The PDK used here is IHP SG13G2 with a modified .lib file: the timing, capacitance and power values were changed, while the .lef, .gds and wire RC files are unchanged. All results below are for the modified .lib, and differ from what the original PDK gives.

`src/rtl/point_loader.sv`:
```
// Elliptic-curve point loader: assembles x then y from narrow input words, waits for the
// external curve checker to settle, then publishes the point with range/on-curve flags.
//
// state     | meaning
// ST_LOAD_X | accepting x words, least-significant first
// ST_LOAD_Y | accepting y words, least-significant first
// ST_SETTLE | coordinates held stable while the curve checker settles
// ST_OUT    | result presented, waiting for out_ready
module point_loader #(
  parameter int LEN    = 256,
  parameter int WORD   = 32,
  parameter int SETTLE = 2
) (
  input  logic            clk,
  input  logic            rst,
  input  logic [LEN-1:0]  p,
  input  logic            in_valid,
  output logic            in_ready,
  input  logic [WORD-1:0] in_data,
  output logic [LEN-1:0]  chk_x,
  output logic [LEN-1:0]  chk_y,
  input  logic            chk_valid,
  output logic            out_valid,
  input  logic            out_ready,
  output logic [LEN-1:0]  out_x,
  output logic [LEN-1:0]  out_y,
  output logic            out_on_curve,
  output logic            out_range_err
);

  localparam int NW   = LEN / WORD;
  localparam int IDXW = (NW > 1) ? $clog2(NW) : 1;

  typedef enum logic [1:0] {ST_LOAD_X, ST_LOAD_Y, ST_SETTLE, ST_OUT} state_t;

  state_t          state;
  logic [IDXW-1:0] idx;
  logic [3:0]      settle_cnt;
  logic            xfer;
  logic            last_word;
  logic            range_err;

  // Gated by rst so the block never advertises readiness during a reset cycle.
  assign in_ready  = !rst && ((state == ST_LOAD_X) || (state == ST_LOAD_Y));
  assign xfer      = in_valid && in_ready;
  assign last_word = (idx == IDXW'(NW - 1));
  assign range_err = (chk_x >= p) || (chk_y >= p);

  always_ff @(posedge clk) begin
    if (rst) begin
      state         <= ST_LOAD_X;
      idx           <= '0;
      settle_cnt    <= '0;
      chk_x         <= '0;
      chk_y         <= '0;
      out_x         <= '0;
      out_y         <= '0;
      out_valid     <= 1'b0;
      out_on_curve  <= 1'b0;
      out_range_err <= 1'b0;
    end else begin
      case (state)
        ST_LOAD_X: begin
          if (xfer) begin
            chk_x[int'(idx)*WORD +: WORD] <= in_data;
            if (last_word) begin
              idx   <= '0;
              state <= ST_LOAD_Y;
            end else begin
              idx <= idx + 1'b1;
            end
          end
        end
        ST_LOAD_Y: begin
          if (xfer) begin
            chk_y[int'(idx)*WORD +: WORD] <= in_data;
            if (last_word) begin
              idx        <= '0;
              settle_cnt <= 4'(SETTLE - 1);
              state      <= ST_SETTLE;
            end else begin
              idx <= idx + 1'b1;
            end
          end
        end
        ST_SETTLE: begin
          if (settle_cnt == 4'd0) begin
            out_x         <= chk_x;
            out_y         <= chk_y;
            out_range_err <= range_err;
            out_on_curve  <= chk_valid && !range_err;
            out_valid     <= 1'b1;
            state         <= ST_OUT;
          end else begin
            settle_cnt <= settle_cnt - 1'b1;
          end
        end
        ST_OUT: begin
          if (out_ready) begin
            out_valid <= 1'b0;
            state     <= ST_LOAD_X;
          end
        end
        default: state <= ST_LOAD_X;
      endcase
    end
  end

endmodule

```
`config.mk`:
```
export PLATFORM = ihp-sg13g2
export DESIGN_NAME = point_loader
export DESIGN_NICKNAME = d
export VERILOG_FILES = /design/src/rtl/point_loader.sv
export SDC_FILE = /design/constraint.sdc
export NUM_CORES = 2
export LEC_CHECK = 0
export BUFFER_PORTS_ARGS = -buffer_cell sg13g2_buf_2
export CAP_MARGIN = 15
export CORE_AREA = 30 30 513 516
export DETAILED_ROUTE_END_ITERATION = 16
export DIE_AREA = 0 0 543 546
export HOLD_SLACK_MARGIN = 0.02
export LIB_FILES = /design/modified/sg13g2_stdcell_typ_1p20V_25C.lib
export PLACE_DENSITY = 0.69
export SLEW_MARGIN = 10
export SYNTH_ARGS = -nofsm -noshare
export SYNTH_HDL_FRONTEND = slang
export SYNTH_SLANG_ARGS = --single-unit
```
`constraint.sdc`:
```
create_clock -name clk -period 2.8 [get_ports clk]
set_input_delay 0.14 -clock clk [delete_from_list [all_inputs] [get_ports clk]]
set_output_delay 0.14 -clock clk [all_outputs]
set_load 0.01 [all_outputs]
```
`ihp-sg13g2_excerpts/config.mk`:
```
# Some lines of ihp-sg13g2/config.mk
# A value set with ?= is a default, which the design's own settings replace.
export DONT_USE_CELLS += \
sg13g2_lgcp_1 \
sg13g2_sighold \
sg13g2_slgcp_1 \
sg13g2_dfrbp_2
export CORE_MARGIN ?= 17.5
export PLACE_DENSITY ?= 0.65
export MIN_ROUTING_LAYER    ?= Metal2
export MAX_ROUTING_LAYER    ?= Metal5
```
`ihp-sg13g2_excerpts/tech.lef`:
```
# Some lines of ihp-sg13g2/lef/sg13g2_tech.lef
LAYER Metal2
  TYPE ROUTING ;
  DIRECTION VERTICAL ;
  PITCH 0.48 ;
  WIDTH 0.20 ;
END Metal2
LAYER Metal3
  TYPE ROUTING ;
  DIRECTION HORIZONTAL ;
  PITCH 0.42 ;
  WIDTH 0.20 ;
END Metal3
LAYER Metal4
  TYPE ROUTING ;
  DIRECTION VERTICAL ;
  PITCH 0.48 ;
  WIDTH 0.20 ;
END Metal4
LAYER Metal5
  TYPE ROUTING ;
  DIRECTION HORIZONTAL ;
  PITCH 0.42 ;
  WIDTH 0.20 ;
END Metal5
# Some lines of ihp-sg13g2/lef/sg13g2_stdcell.lef
SITE CoreSite
  CLASS CORE ;
  SIZE 0.48 BY 3.78 ;
END CoreSite
```
`ihp-sg13g2_excerpts/setRC.tcl`:
```
# Some lines of ihp-sg13g2/setRC.tcl
# kohm/um and pF/um, for estimates until the routed wires are extracted.
set_layer_rc -layer Metal2 -resistance 2.53519E-03 -capacitance 1.69121E-04
set_layer_rc -layer Metal3 -resistance 1.54329E-03 -capacitance 1.82832E-04
set_layer_rc -layer Metal4 -resistance 6.31424E-04 -capacitance 1.66454E-04
set_layer_rc -layer Metal5 -resistance 6.84051E-04 -capacitance 8.57431E-05
set_wire_rc -signal -resistance 2.07259E-03 -capacitance 1.73072E-04
set_wire_rc -clock -resistance 2.48603E-03 -capacitance 1.44812E-04
```
`ihp-sg13g2_excerpts/modified/cells.lib`:
```
/* Modified .lib (not the original IHP SG13G2 values) */
/* An excerpt, not the whole library; the values are the modified ones that the flow read. Cells:
   for some kinds of gate, the type with the most total area after synthesis. Some cells of the
   worst setup path after layout are included. Delay tables are given for some arcs of that path,
   cut to the rows and columns near its slews and loads. Further tables are examples, with their
   first few index points only. Everything else is left out. */
/* /design/modified/sg13g2_stdcell_typ_1p20V_25C.lib (modified) */
library (sg13g2_stdcell_typ_1p20V_25C) {
  delay_model : table_lookup;
  capacitive_load_unit (1,pf);
  leakage_power_unit : "1pW";
  time_unit : "1ns";
  voltage_unit : "1V";
  nom_voltage : 1.2;
  power_lut_template (POWER_7x7ds1) {
    variable_1 : input_transition_time;
    variable_2 : total_output_net_capacitance;
  }
  lu_table_template (TIMING_DELAY_7x7ds1) {
    variable_1 : input_net_transition;
    variable_2 : total_output_net_capacitance;
  }
  power_lut_template (passive_POWER_7x1ds1) {
    variable_1 : input_transition_time;
  }
  cell (sg13g2_a21oi_1) {
    area : 9.072;
    cell_leakage_power : 267.876;
    pin (Y) {
      direction : "output";
      function : "!((A1*A2)+B1)";
      max_capacitance : 0.3;
      internal_power () {
        related_pin : "B1";
        rise_power (POWER_7x7ds1) {
          index_1 ("0.0186, 0.0966");
          index_2 ("0.001, 0.0234, 0.039");
          values ( \
            "0.00328512, 0.00394057, 0.00388011", \
            "0.00319805, 0.00357601, 0.00364637" \
          );
        }
      }
    }
    pin (A1) {
      direction : "input";
      capacitance : 0.00253169;
      rise_capacitance : 0.00250817;
      fall_capacitance : 0.00255521;
    }
    pin (A2) {
      direction : "input";
      capacitance : 0.00256157;
      rise_capacitance : 0.00260049;
      fall_capacitance : 0.00252265;
    }
    pin (B1) {
      direction : "input";
      capacitance : 0.00241776;
      rise_capacitance : 0.00247699;
      fall_capacitance : 0.00235854;
    }
  }
  cell (sg13g2_a21oi_2) {
    area : 14.5152;
    pin (Y) {
      direction : "output";
      function : "!((A1*A2)+B1)";
      max_capacitance : 0.6;
      timing () {
        related_pin : "A1";
        timing_sense : negative_unate;
        timing_type : combinational;
        cell_fall (TIMING_DELAY_7x7ds1) {
          index_1 ("0.174, 0.3294");
          index_2 ("0.001, 0.0468, 0.078");
          values ( \
            "0.129871, 0.342107, 0.452199", \
            "0.167356, 0.436096, 0.564381" \
          );
        }
      }
    }
    pin (A1) {
      direction : "input";
      capacitance : 0.00488295;
      rise_capacitance : 0.00483681;
      fall_capacitance : 0.00492909;
    }
    pin (A2) {
      direction : "input";
      capacitance : 0.00510744;
      rise_capacitance : 0.00518394;
      fall_capacitance : 0.00503093;
    }
    pin (B1) {
      direction : "input";
      capacitance : 0.00473769;
      rise_capacitance : 0.00485659;
      fall_capacitance : 0.00461879;
    }
  }
  cell (sg13g2_and2_1) {
    area : 9.072;
    cell_leakage_power : 243.57;
    pin (X) {
      direction : "output";
      function : "(A*B)";
      max_capacitance : 0.3;
      timing () {
        related_pin : "A";
        timing_sense : positive_unate;
        timing_type : combinational;
        cell_rise (TIMING_DELAY_7x7ds1) {
          index_1 ("0.0186, 0.0966, 0.174");
          index_2 ("0.001, 0.0234, 0.039");
          values ( \
            "0.0623196, 0.126977, 0.168058", \
            "0.092578, 0.15815, 0.19916", \
            "0.112434, 0.178783, 0.220005" \
          );
        }
      }
    }
    pin (A) {
      direction : "input";
      capacitance : 0.00170352;
      rise_capacitance : 0.00170473;
      fall_capacitance : 0.0017023;
    }
    pin (B) {
      direction : "input";
      capacitance : 0.0016992;
      rise_capacitance : 0.00173496;
      fall_capacitance : 0.00166344;
    }
  }
  cell (sg13g2_buf_1) {
    area : 7.2576;
    cell_leakage_power : 202.983;
    pin (X) {
      direction : "output";
      function : "A";
      max_capacitance : 0.3;
    }
    pin (A) {
      direction : "input";
      capacitance : 0.00215022;
      rise_capacitance : 0.00217809;
      fall_capacitance : 0.00212235;
    }
  }
  cell (sg13g2_buf_2) {
    area : 9.072;
    pin (X) {
      direction : "output";
      function : "A";
      max_capacitance : 0.6;
      timing () {
        related_pin : "A";
        timing_sense : positive_unate;
        timing_type : combinational;
        cell_rise (TIMING_DELAY_7x7ds1) {
          index_1 ("0.174, 0.3294");
          index_2 ("0.001, 0.0468");
          values ( \
            "0.122442, 0.198046", \
            "0.158904, 0.238906" \
          );
        }
      }
    }
    pin (A) {
      direction : "input";
      capacitance : 0.0024883;
      rise_capacitance : 0.00252985;
      fall_capacitance : 0.00244674;
    }
  }
  cell (sg13g2_dfrbpq_1) {
    area : 48.9888;
    cell_leakage_power : 969.98;
    pin (Q) {
      direction : "output";
      function : "IQ";
      max_capacitance : 0.3;
      timing () {
        related_pin : "CLK";
        timing_sense : non_unate;
        timing_type : rising_edge;
        cell_fall (TIMING_DELAY_7x7ds1) {
          index_1 ("0.0186, 0.0966");
          index_2 ("0.001, 0.0234");
          values ( \
            "0.217542, 0.294856", \
            "0.270571, 0.348063" \
          );
        }
      }
    }
    pin (CLK) {
      direction : "input";
      capacitance : 0.00180029;
      rise_capacitance : 0.00193008;
      fall_capacitance : 0.00164887;
      internal_power () {
        rise_power (passive_POWER_7x1ds1) {
          index_1 ("0.0186, 0.0966, 0.174");
          values ( \
            "0.0169016, 0.0163106, 0.016351" \
          );
        }
      }
    }
    pin (D) {
      direction : "input";
      capacitance : 0.000922753;
      rise_capacitance : 0.000916195;
      fall_capacitance : 0.000929318;
    }
    pin (RESET_B) {
      direction : "input";
      capacitance : 0.00330633;
      rise_capacitance : 0.00331278;
      fall_capacitance : 0.00330095;
    }
    ff (IQ,IQN) {
      clear : "RESET_B'";
      clocked_on : "CLK";
      next_state : "D";
    }
  }
  cell (sg13g2_inv_1) {
    area : 5.4432;
    cell_leakage_power : 85.6844;
    pin (Y) {
      direction : "output";
      function : "!(A)";
      max_capacitance : 0.3;
      timing () {
        related_pin : "A";
        timing_sense : negative_unate;
        timing_type : combinational;
        cell_rise (TIMING_DELAY_7x7ds1) {
          index_1 ("0.0186, 0.0966");
          index_2 ("0.001, 0.0234");
          values ( \
            "0.0259115, 0.10697", \
            "0.0501901, 0.160498" \
          );
        }
      }
    }
    pin (A) {
      direction : "input";
      capacitance : 0.00246601;
      rise_capacitance : 0.00251051;
      fall_capacitance : 0.00242151;
    }
  }
  cell (sg13g2_nand2_1) {
    area : 7.2576;
    cell_leakage_power : 108.057;
    pin (Y) {
      direction : "output";
      function : "!(A*B)";
      max_capacitance : 0.3;
      internal_power () {
        related_pin : "B";
        rise_power (POWER_7x7ds1) {
          index_1 ("0.0186, 0.0966, 0.174");
          index_2 ("0.001, 0.0234");
          values ( \
            "0.00257032, 0.00276473", \
            "0.00236931, 0.00258536", \
            "0.0025226, 0.0025041" \
          );
        }
      }
    }
    pin (A) {
      direction : "input";
      capacitance : 0.00279935;
      rise_capacitance : 0.00283981;
      fall_capacitance : 0.00275889;
    }
    pin (B) {
      direction : "input";
      capacitance : 0.00288878;
      rise_capacitance : 0.00300315;
      fall_capacitance : 0.00277439;
    }
  }
  cell (sg13g2_nand2b_2) {
    area : 14.5152;
    pin (Y) {
      direction : "output";
      function : "!(!A_N*B)";
      max_capacitance : 0.6;
      timing () {
        related_pin : "A_N";
        timing_sense : positive_unate;
        timing_type : combinational;
        cell_fall (TIMING_DELAY_7x7ds1) {
          index_1 ("0.0186, 0.0966");
          index_2 ("0.001, 0.0468");
          values ( \
            "0.0850557, 0.190115", \
            "0.123611, 0.228897" \
          );
        }
      }
    }
    pin (A_N) {
      direction : "input";
      capacitance : 0.00213369;
      rise_capacitance : 0.00216513;
      fall_capacitance : 0.00210226;
    }
    pin (B) {
      direction : "input";
      capacitance : 0.00544719;
      rise_capacitance : 0.00553713;
      fall_capacitance : 0.00535725;
    }
  }
  cell (sg13g2_nor2b_1) {
    area : 9.072;
    cell_leakage_power : 328.25;
    pin (Y) {
      direction : "output";
      function : "!(A+!B_N)";
      max_capacitance : 0.3;
      timing () {
        related_pin : "A";
        timing_sense : negative_unate;
        timing_type : combinational;
        cell_rise (TIMING_DELAY_7x7ds1) {
          index_1 ("0.0186, 0.0966, 0.174");
          index_2 ("0.001, 0.0234, 0.039");
          values ( \
            "0.0540427, 0.257175, 0.395132", \
            "0.0891288, 0.311141, 0.449274", \
            "0.108043, 0.362307, 0.502619" \
          );
        }
      }
    }
    pin (A) {
      direction : "input";
      capacitance : 0.00230955;
      rise_capacitance : 0.00236793;
      fall_capacitance : 0.00225117;
    }
    pin (B_N) {
      direction : "input";
      capacitance : 0.00179008;
      rise_capacitance : 0.00181394;
      fall_capacitance : 0.00176623;
    }
  }
  cell (sg13g2_o21ai_1) {
    area : 9.072;
    cell_leakage_power : 273.542;
    pin (Y) {
      direction : "output";
      function : "!((A1+A2)*B1)";
      max_capacitance : 0.3;
      timing () {
        related_pin : "A2";
        timing_sense : negative_unate;
        timing_type : combinational;
        cell_rise (TIMING_DELAY_7x7ds1) {
          index_1 ("0.0186, 0.0966, 0.174");
          index_2 ("0.001, 0.0234");
          values ( \
            "0.0824622, 0.305073", \
            "0.123935, 0.355309", \
            "0.153044, 0.404381" \
          );
        }
      }
    }
    pin (A1) {
      direction : "input";
      capacitance : 0.00323669;
      rise_capacitance : 0.00332561;
      fall_capacitance : 0.00314776;
    }
    pin (A2) {
      direction : "input";
      capacitance : 0.00320698;
      rise_capacitance : 0.00338644;
      fall_capacitance : 0.00302751;
    }
    pin (B1) {
      direction : "input";
      capacitance : 0.00308124;
      rise_capacitance : 0.00316764;
      fall_capacitance : 0.00299485;
    }
  }
  cell (sg13g2_or4_1) {
    area : 14.5152;
    cell_leakage_power : 183.681;
    pin (X) {
      direction : "output";
      function : "(A+B+C+D)";
      max_capacitance : 0.3;
      timing () {
        related_pin : "A";
        timing_sense : positive_unate;
        timing_type : combinational;
        cell_rise (TIMING_DELAY_7x7ds1) {
          index_1 ("0.0186, 0.0966, 0.174");
          index_2 ("0.001, 0.0234");
          values ( \
            "0.068901, 0.139935", \
            "0.112843, 0.18372", \
            "0.143207, 0.215344" \
          );
        }
      }
    }
    pin (A) {
      direction : "input";
      capacitance : 0.00170798;
      rise_capacitance : 0.00171667;
      fall_capacitance : 0.00169929;
    }
    pin (B) {
      direction : "input";
      capacitance : 0.00164812;
      rise_capacitance : 0.00167129;
      fall_capacitance : 0.00162496;
    }
    pin (C) {
      direction : "input";
      capacitance : 0.0016265;
      rise_capacitance : 0.00166014;
      fall_capacitance : 0.00159286;
    }
    pin (D) {
      direction : "input";
      capacitance : 0.00157231;
      rise_capacitance : 0.00164114;
      fall_capacitance : 0.00150349;
    }
  }
  cell (sg13g2_tiehi) {
    area : 7.2576;
    cell_leakage_power : 113.81;
    pin (L_HI) {
      direction : "output";
      function : "1";
    }
  }
  cell (sg13g2_xor2_1) {
    area : 14.5152;
    cell_leakage_power : 401.053;
    pin (X) {
      direction : "output";
      function : "(A^B)";
      max_capacitance : 0.3;
      timing () {
        related_pin : "A";
        timing_sense : non_unate;
        timing_type : combinational;
        cell_rise (TIMING_DELAY_7x7ds1) {
          index_1 ("0.0186, 0.0966");
          index_2 ("0.001, 0.0234, 0.039");
          values ( \
            "0.0692969, 0.224987, 0.331619", \
            "0.103061, 0.264045, 0.371024" \
          );
        }
      }
    }
    pin (A) {
      direction : "input";
      capacitance : 0.00528565;
      rise_capacitance : 0.00534856;
      fall_capacitance : 0.00522273;
    }
    pin (B) {
      direction : "input";
      capacitance : 0.00472476;
      rise_capacitance : 0.00479943;
      fall_capacitance : 0.00465009;
    }
  }
}
```
(results with the modified .lib)
Cells and area after synthesis, for the excerpt's cell types
Instances and area
  dfrbpq_1: count 1036, total area 50752.4 µm²
  nand2_1: count 2144, total area 15560.3 µm²
  a21oi_1: count 1147, total area 10405.6 µm²
  buf_1: count 1055, total area 7656.8 µm²
  nor2b_1: count 285, total area 2585.5 µm²
  xor2_1: count 133, total area 1930.5 µm²
  o21ai_1: count 189, total area 1714.6 µm²
  inv_1: count 179, total area 974.3 µm²
  and2_1: count 32, total area 290.3 µm²
  or4_1: count 12, total area 174.2 µm²
  buf_2: count 11, total area 99.8 µm²
  a21oi_2: count 2, total area 29.0 µm²
  nand2b_2: count 1, total area 14.5 µm²
  tiehi: count 1, total area 7.3 µm²
  other types (24): count 1113, total area 11991.9 µm²
  all cells: count 7340, total area 104187.0 µm²

Worst setup path after layout, arc by arc
Loads are pin plus wire capacitance. Wire resistance can move a delay away from a plain table lookup.
Launch
  path kind: reg-to-reg
  launch clock arrival: 0.4411 ns
Arc by arc
  dfrbpq_1: timing arc CLK to Q, transitions rise to fall, wire delay to the input 0.0000 ns, input slew 0.0227 ns, output load 0.0110 pF, arc delay 0.2548 ns, output arrival 0.6959 ns
  nand2b_2: timing arc A_N to Y, transitions fall to fall, wire delay to the input 0.0000 ns, input slew 0.0594 ns, output load 0.0077 pF, arc delay 0.1206 ns, output arrival 0.8165 ns
  a221oi_1: timing arc B2 to Y, transitions fall to rise, wire delay to the input 0.0001 ns, input slew 0.0432 ns, output load 0.0100 pF, arc delay 0.3173 ns, output arrival 1.1339 ns
  o21ai_1: timing arc A2 to Y, transitions rise to fall, wire delay to the input 0.0001 ns, input slew 0.3012 ns, output load 0.0041 pF, arc delay 0.1526 ns, output arrival 1.2866 ns
  a21o_1: timing arc A2 to X, transitions fall to fall, wire delay to the input 0.0000 ns, input slew 0.0956 ns, output load 0.0050 pF, arc delay 0.2301 ns, output arrival 1.5167 ns
  a221oi_1: timing arc B2 to Y, transitions fall to rise, wire delay to the input 0.0000 ns, input slew 0.0542 ns, output load 0.0036 pF, arc delay 0.2322 ns, output arrival 1.7490 ns
  buf_2: timing arc A to X, transitions rise to rise, wire delay to the input 0.0000 ns, input slew 0.1876 ns, output load 0.0173 pF, arc delay 0.1524 ns, output arrival 1.9014 ns
  o21ai_1: timing arc A2 to Y, transitions rise to fall, wire delay to the input 0.0006 ns, input slew 0.0528 ns, output load 0.0069 pF, arc delay 0.1068 ns, output arrival 2.0087 ns
  a221oi_1: timing arc A2 to Y, transitions fall to rise, wire delay to the input 0.0001 ns, input slew 0.0923 ns, output load 0.0065 pF, arc delay 0.3166 ns, output arrival 2.3254 ns
  a21oi_2: timing arc A1 to Y, transitions rise to fall, wire delay to the input 0.0001 ns, input slew 0.2371 ns, output load 0.0175 pF, arc delay 0.2296 ns, output arrival 2.5551 ns
  buf_2: timing arc A to X, transitions fall to fall, wire delay to the input 0.0004 ns, input slew 0.1619 ns, output load 0.0085 pF, arc delay 0.1332 ns, output arrival 2.6887 ns
  o21ai_1: timing arc A2 to Y, transitions fall to rise, wire delay to the input 0.0001 ns, input slew 0.0325 ns, output load 0.0087 pF, arc delay 0.1668 ns, output arrival 2.8556 ns
  nand4_1: timing arc C to Y, transitions rise to fall, wire delay to the input 0.0001 ns, input slew 0.1682 ns, output load 0.0066 pF, arc delay 0.1704 ns, output arrival 3.0262 ns
  a21oi_2: timing arc A1 to Y, transitions fall to rise, wire delay to the input 0.0001 ns, input slew 0.1308 ns, output load 0.0029 pF, arc delay 0.1277 ns, output arrival 3.1539 ns
At the end point
  arrival: 3.1539 ns
  required time: 3.0441 ns
  path slack: -0.1098 ns

(results with the modified .lib)
==> results.md <==
* Largest net degree at the start of global routing at 17
* CP arrival at roughly 3.2 ns
* Largest cells by area after synthesis: dfrbpq_1, nand2_1, a21oi_1, buf_1, nand2b_1
* Placed wire-length estimate at 314 mm
* CTS H-tree depth at 5
* Share of the synthesized area in the top cell type at 48.7%
* Pwr dens at 348 nW/µm²
* Max Clk Rate at roughly 0.34 GHz
* Initial Util at 44.6%
* GR Util All Layers at between 10% and 20%
* Seq cells post-synth at between 1000 and 1500
* Most common cell in the netlist: nand2_1
* CTS tree: done
* Maxcap violations at 0
* Clock root buffer: buf_16
* Seq pwr share at between 60% and 70%
* Metal3 usage at between 20% and 30%
* # port buffers at 1320
* Tightest Hold Check Type: in2reg
* Clock power share at 29.1%
* Final TNS setup at -0.202 ns
* Failing checks: max-fanout violations, negative setup slack
* Clock skew at around 0.013 ns
* First-pass GRT wire length at 510 mm
* Share of cells above drive strength 1 at 17.1%
* Sequential share of the synthesized area at 48.7%
* Final worst slack at -0.110 ns
* Worst slew margin at 75.0%
* First-pass DRT Iterations at 5
* P_leak at 13800 nW
* Clock slew at reported path FFs at 0.03 ns
* Largest area contributor in the netlist: dfrbpq_1
* Cell Area, Synth at 104000 µm²
* Vias in the first global route at 55580
* Min Tclk post-route at 2.91 ns
* Antenna violations before repair at 18
* Syn Inst Count at 7340
* Max Root-Sink Buffers at 4
* Die span in y at 546 µm
* Residual DRC at 0
* Clk sinks at 1036
* Max Slew Vio Count at 0
* Final Hold Viols at 0
* DIE AREA at 296000 µm²
* Switch Pwr at 5.32 mW
* CP Cell Sequence: nand2b_2 -> a221oi_1 -> o21ai_1 -> a21o_1 -> a221oi_1 -> buf_2 -> o21ai_1 -> a221oi_1 -> a21oi_2 -> buf_2 -> o21ai_1 -> nand4_1 -> a21oi_2
* Crit-path max cell delay at 0.32 ns
* CP Launch Type: register
* Wire per inst at 39.0 µm
* CTS buffer count at 179
* CP max FO at 3
* Ys Warns at 1
* Crit share post-route at 104%
* Worst hold margin at around 0.13 ns
* Total Wirelength at 376 mm
* Critical Path RT at 3.04 ns
* DR iter-0 viols at 4629
* Metal2 GRT Util at 34.8%
* Area Overhead vs Synth at 25.5%
* Post-synth top cells: nand2_1, a21oi_1, buf_1, dfrbpq_1, nand2b_1
* Avg Cell Area, Syn at 14.2 µm²
* Routing usage on Metal4 at less than 1%
* Final ANT Viol Nets at 0
* Critical path type: reg2reg
* Via count at ~58000
* Synth Flop Type: dfrbpq_1
* Maximum vdd ir drop at about 0.016 V
* Sw Ratio at 11.7%
* Core Region at 233000 µm²
* Max-fanout violation count at 1
* Slowest cell on crit path: a221oi_1
* Clock Latency Late Sink at 0.45 ns
* Layout net count at 9927
* Critical path endpoint category: register
* Most used routing layer: Metal2
* Pint at slightly above 40 mW
* IO Pins at between 1000 and 1500
* Remaining Overflow, GRT at 0
* Number of vias per cell at 6.04
* Combinational Power Share at 3.2%
* RSZ-0062 raised after global routing: true
* Die width at 543 µm
* Placer Congestion at 0.662
* Status: finished with violations
* Netlist cell types at 38
* # Taps at 0
* Rows at 128
* Final setup viols at 2
* Worst slew pin tran at 0.628 ns
==> cells in the final DEF (no fill, tap or decap), types with 19 or more instances in the layout <==
cell type	n
nand2_1	2144
buf_2	1354
a21oi_1	1134
tiehi	1036
dfrbpq_1	1004
buf_1	759
nand2b_1	375
nor2b_1	275
o21ai_1	189
buf_16	181
inv_1	178
xor2_1	133
xnor2_1	115
nand4_1	93
nor2_1	91
a221oi_1	76
nor4_1	67
nand3_1	60
nor3_1	59
a22oi_1	33
and2_1	32
dfrbpq_2	32
nand3b_1	28
dlygate4sd3_1	28
nor4_2	24
a21o_1	19
==> metal layers <==
layer   wire (µm)  vias up  part of all wire [%]
Metal4      22100       96                   5.9
Metal3     183000     2537                    49
Metal5       1440        -                  0.38
Metal2     169000    27716                    45
Metal1          -    27831                     -
==> kinds of logic after synthesis <==
family                 count (synthesis)  share of synthesized area, %
AND/OR/NAND/NOR                     3329                          25.9
AO/OA/AOI/OAI                       1466                          13.3
XOR/XNOR                             248                          3.46
other                                  1                       0.00697
buffers and inverters               1260                          8.67
flip-flops                          1036                          48.7
==> power by group through the flow <==
stage | logic (mW) | registers (mW) | clock network, mW
2_1_floorplan | 0.812 | 31.0 | 0
3_3_place_gp | 1.34 | 31.1 | 0
3_5_place_dp | 1.36 | 31.1 | 0
4_1_cts | 1.40 | 30.8 | 13.2
5_1_grt | 1.58 | 30.8 | 13.8
6_report | 1.45 | 30.8 | 13.3
==> stage by stage <==
stage | area (µm²) | power [mW] | std cells | util (%) | setup slack (ns)
5_1_grt | 131000 | 46.2 | 9637 | 56.0 | -0.297
6_report | 131000 | 45.6 | 9637 | 56.0 | -0.110
4_1_cts | 131000 | 45.5 | 9629 | 55.9 | -0.0862
2_1_floorplan | 112000 | 31.9 | 8375 | - | 0.371
3_3_place_gp | 122000 | 32.4 | 9404 | 52.1 | -0.569
3_5_place_dp | 122000 | 32.4 | 9404 | 52.1 | -0.572
==> state kept, by name (all words and copies together) (netlist names) <==
signal         count
chk_x            256
out_y            256
out_valid          1
idx                3
out_on_curve       1
state              2
settle_cnt         4
out_x            256
out_range_err      1
chk_y            256
==> layout make-up <==
type | count | area (µm²)
antenna | 2 | 10.9
multi-input combinational | 5043 | 44700
timing repair buffer | 2156 | 18500
sequential | 1036 | 50800
clock buffer | 182 | 8230
inverter | 182 | 1000
fill | 13048 | 103000
tie | 1036 | 7520
==> worst max-delay path: cells and delay by family (launching register included) <==
kind | cells | cell delay [ns]
AND/OR/NAND/NOR | 2 | 0.29
AO/OA/AOI/OAI | 9 | 1.89
buffers and inverters | 2 | 0.28
flip-flops | 1 | 0.25
==> final timing paths <==
path / cells after the start / start / endpoint / slack, ns
setup reg to reg: 13 / chk_x[105] / out_on_curve / -0.11
hold reg to reg: 1 / settle_cnt[3] / settle_cnt[3] / 0.39
hold / removal: 3 / in_data[4] / chk_x[4] / 0.13
setup / recovery: 13 / chk_x[105] / out_on_curve / -0.11
==> timing repair <==
item | 4_1_cts | 5_1_grt
hold endpoints to repair | 57 | 0
setup endpoints to repair | 2 | 40
pin swaps | 30 | 32
resized for setup | 53 | 31
hold buffers | 28 | 0
cloned | 0 | 0
setup buffers | 16 | 6
Note: power is estimated with default switching activity, not from simulation.
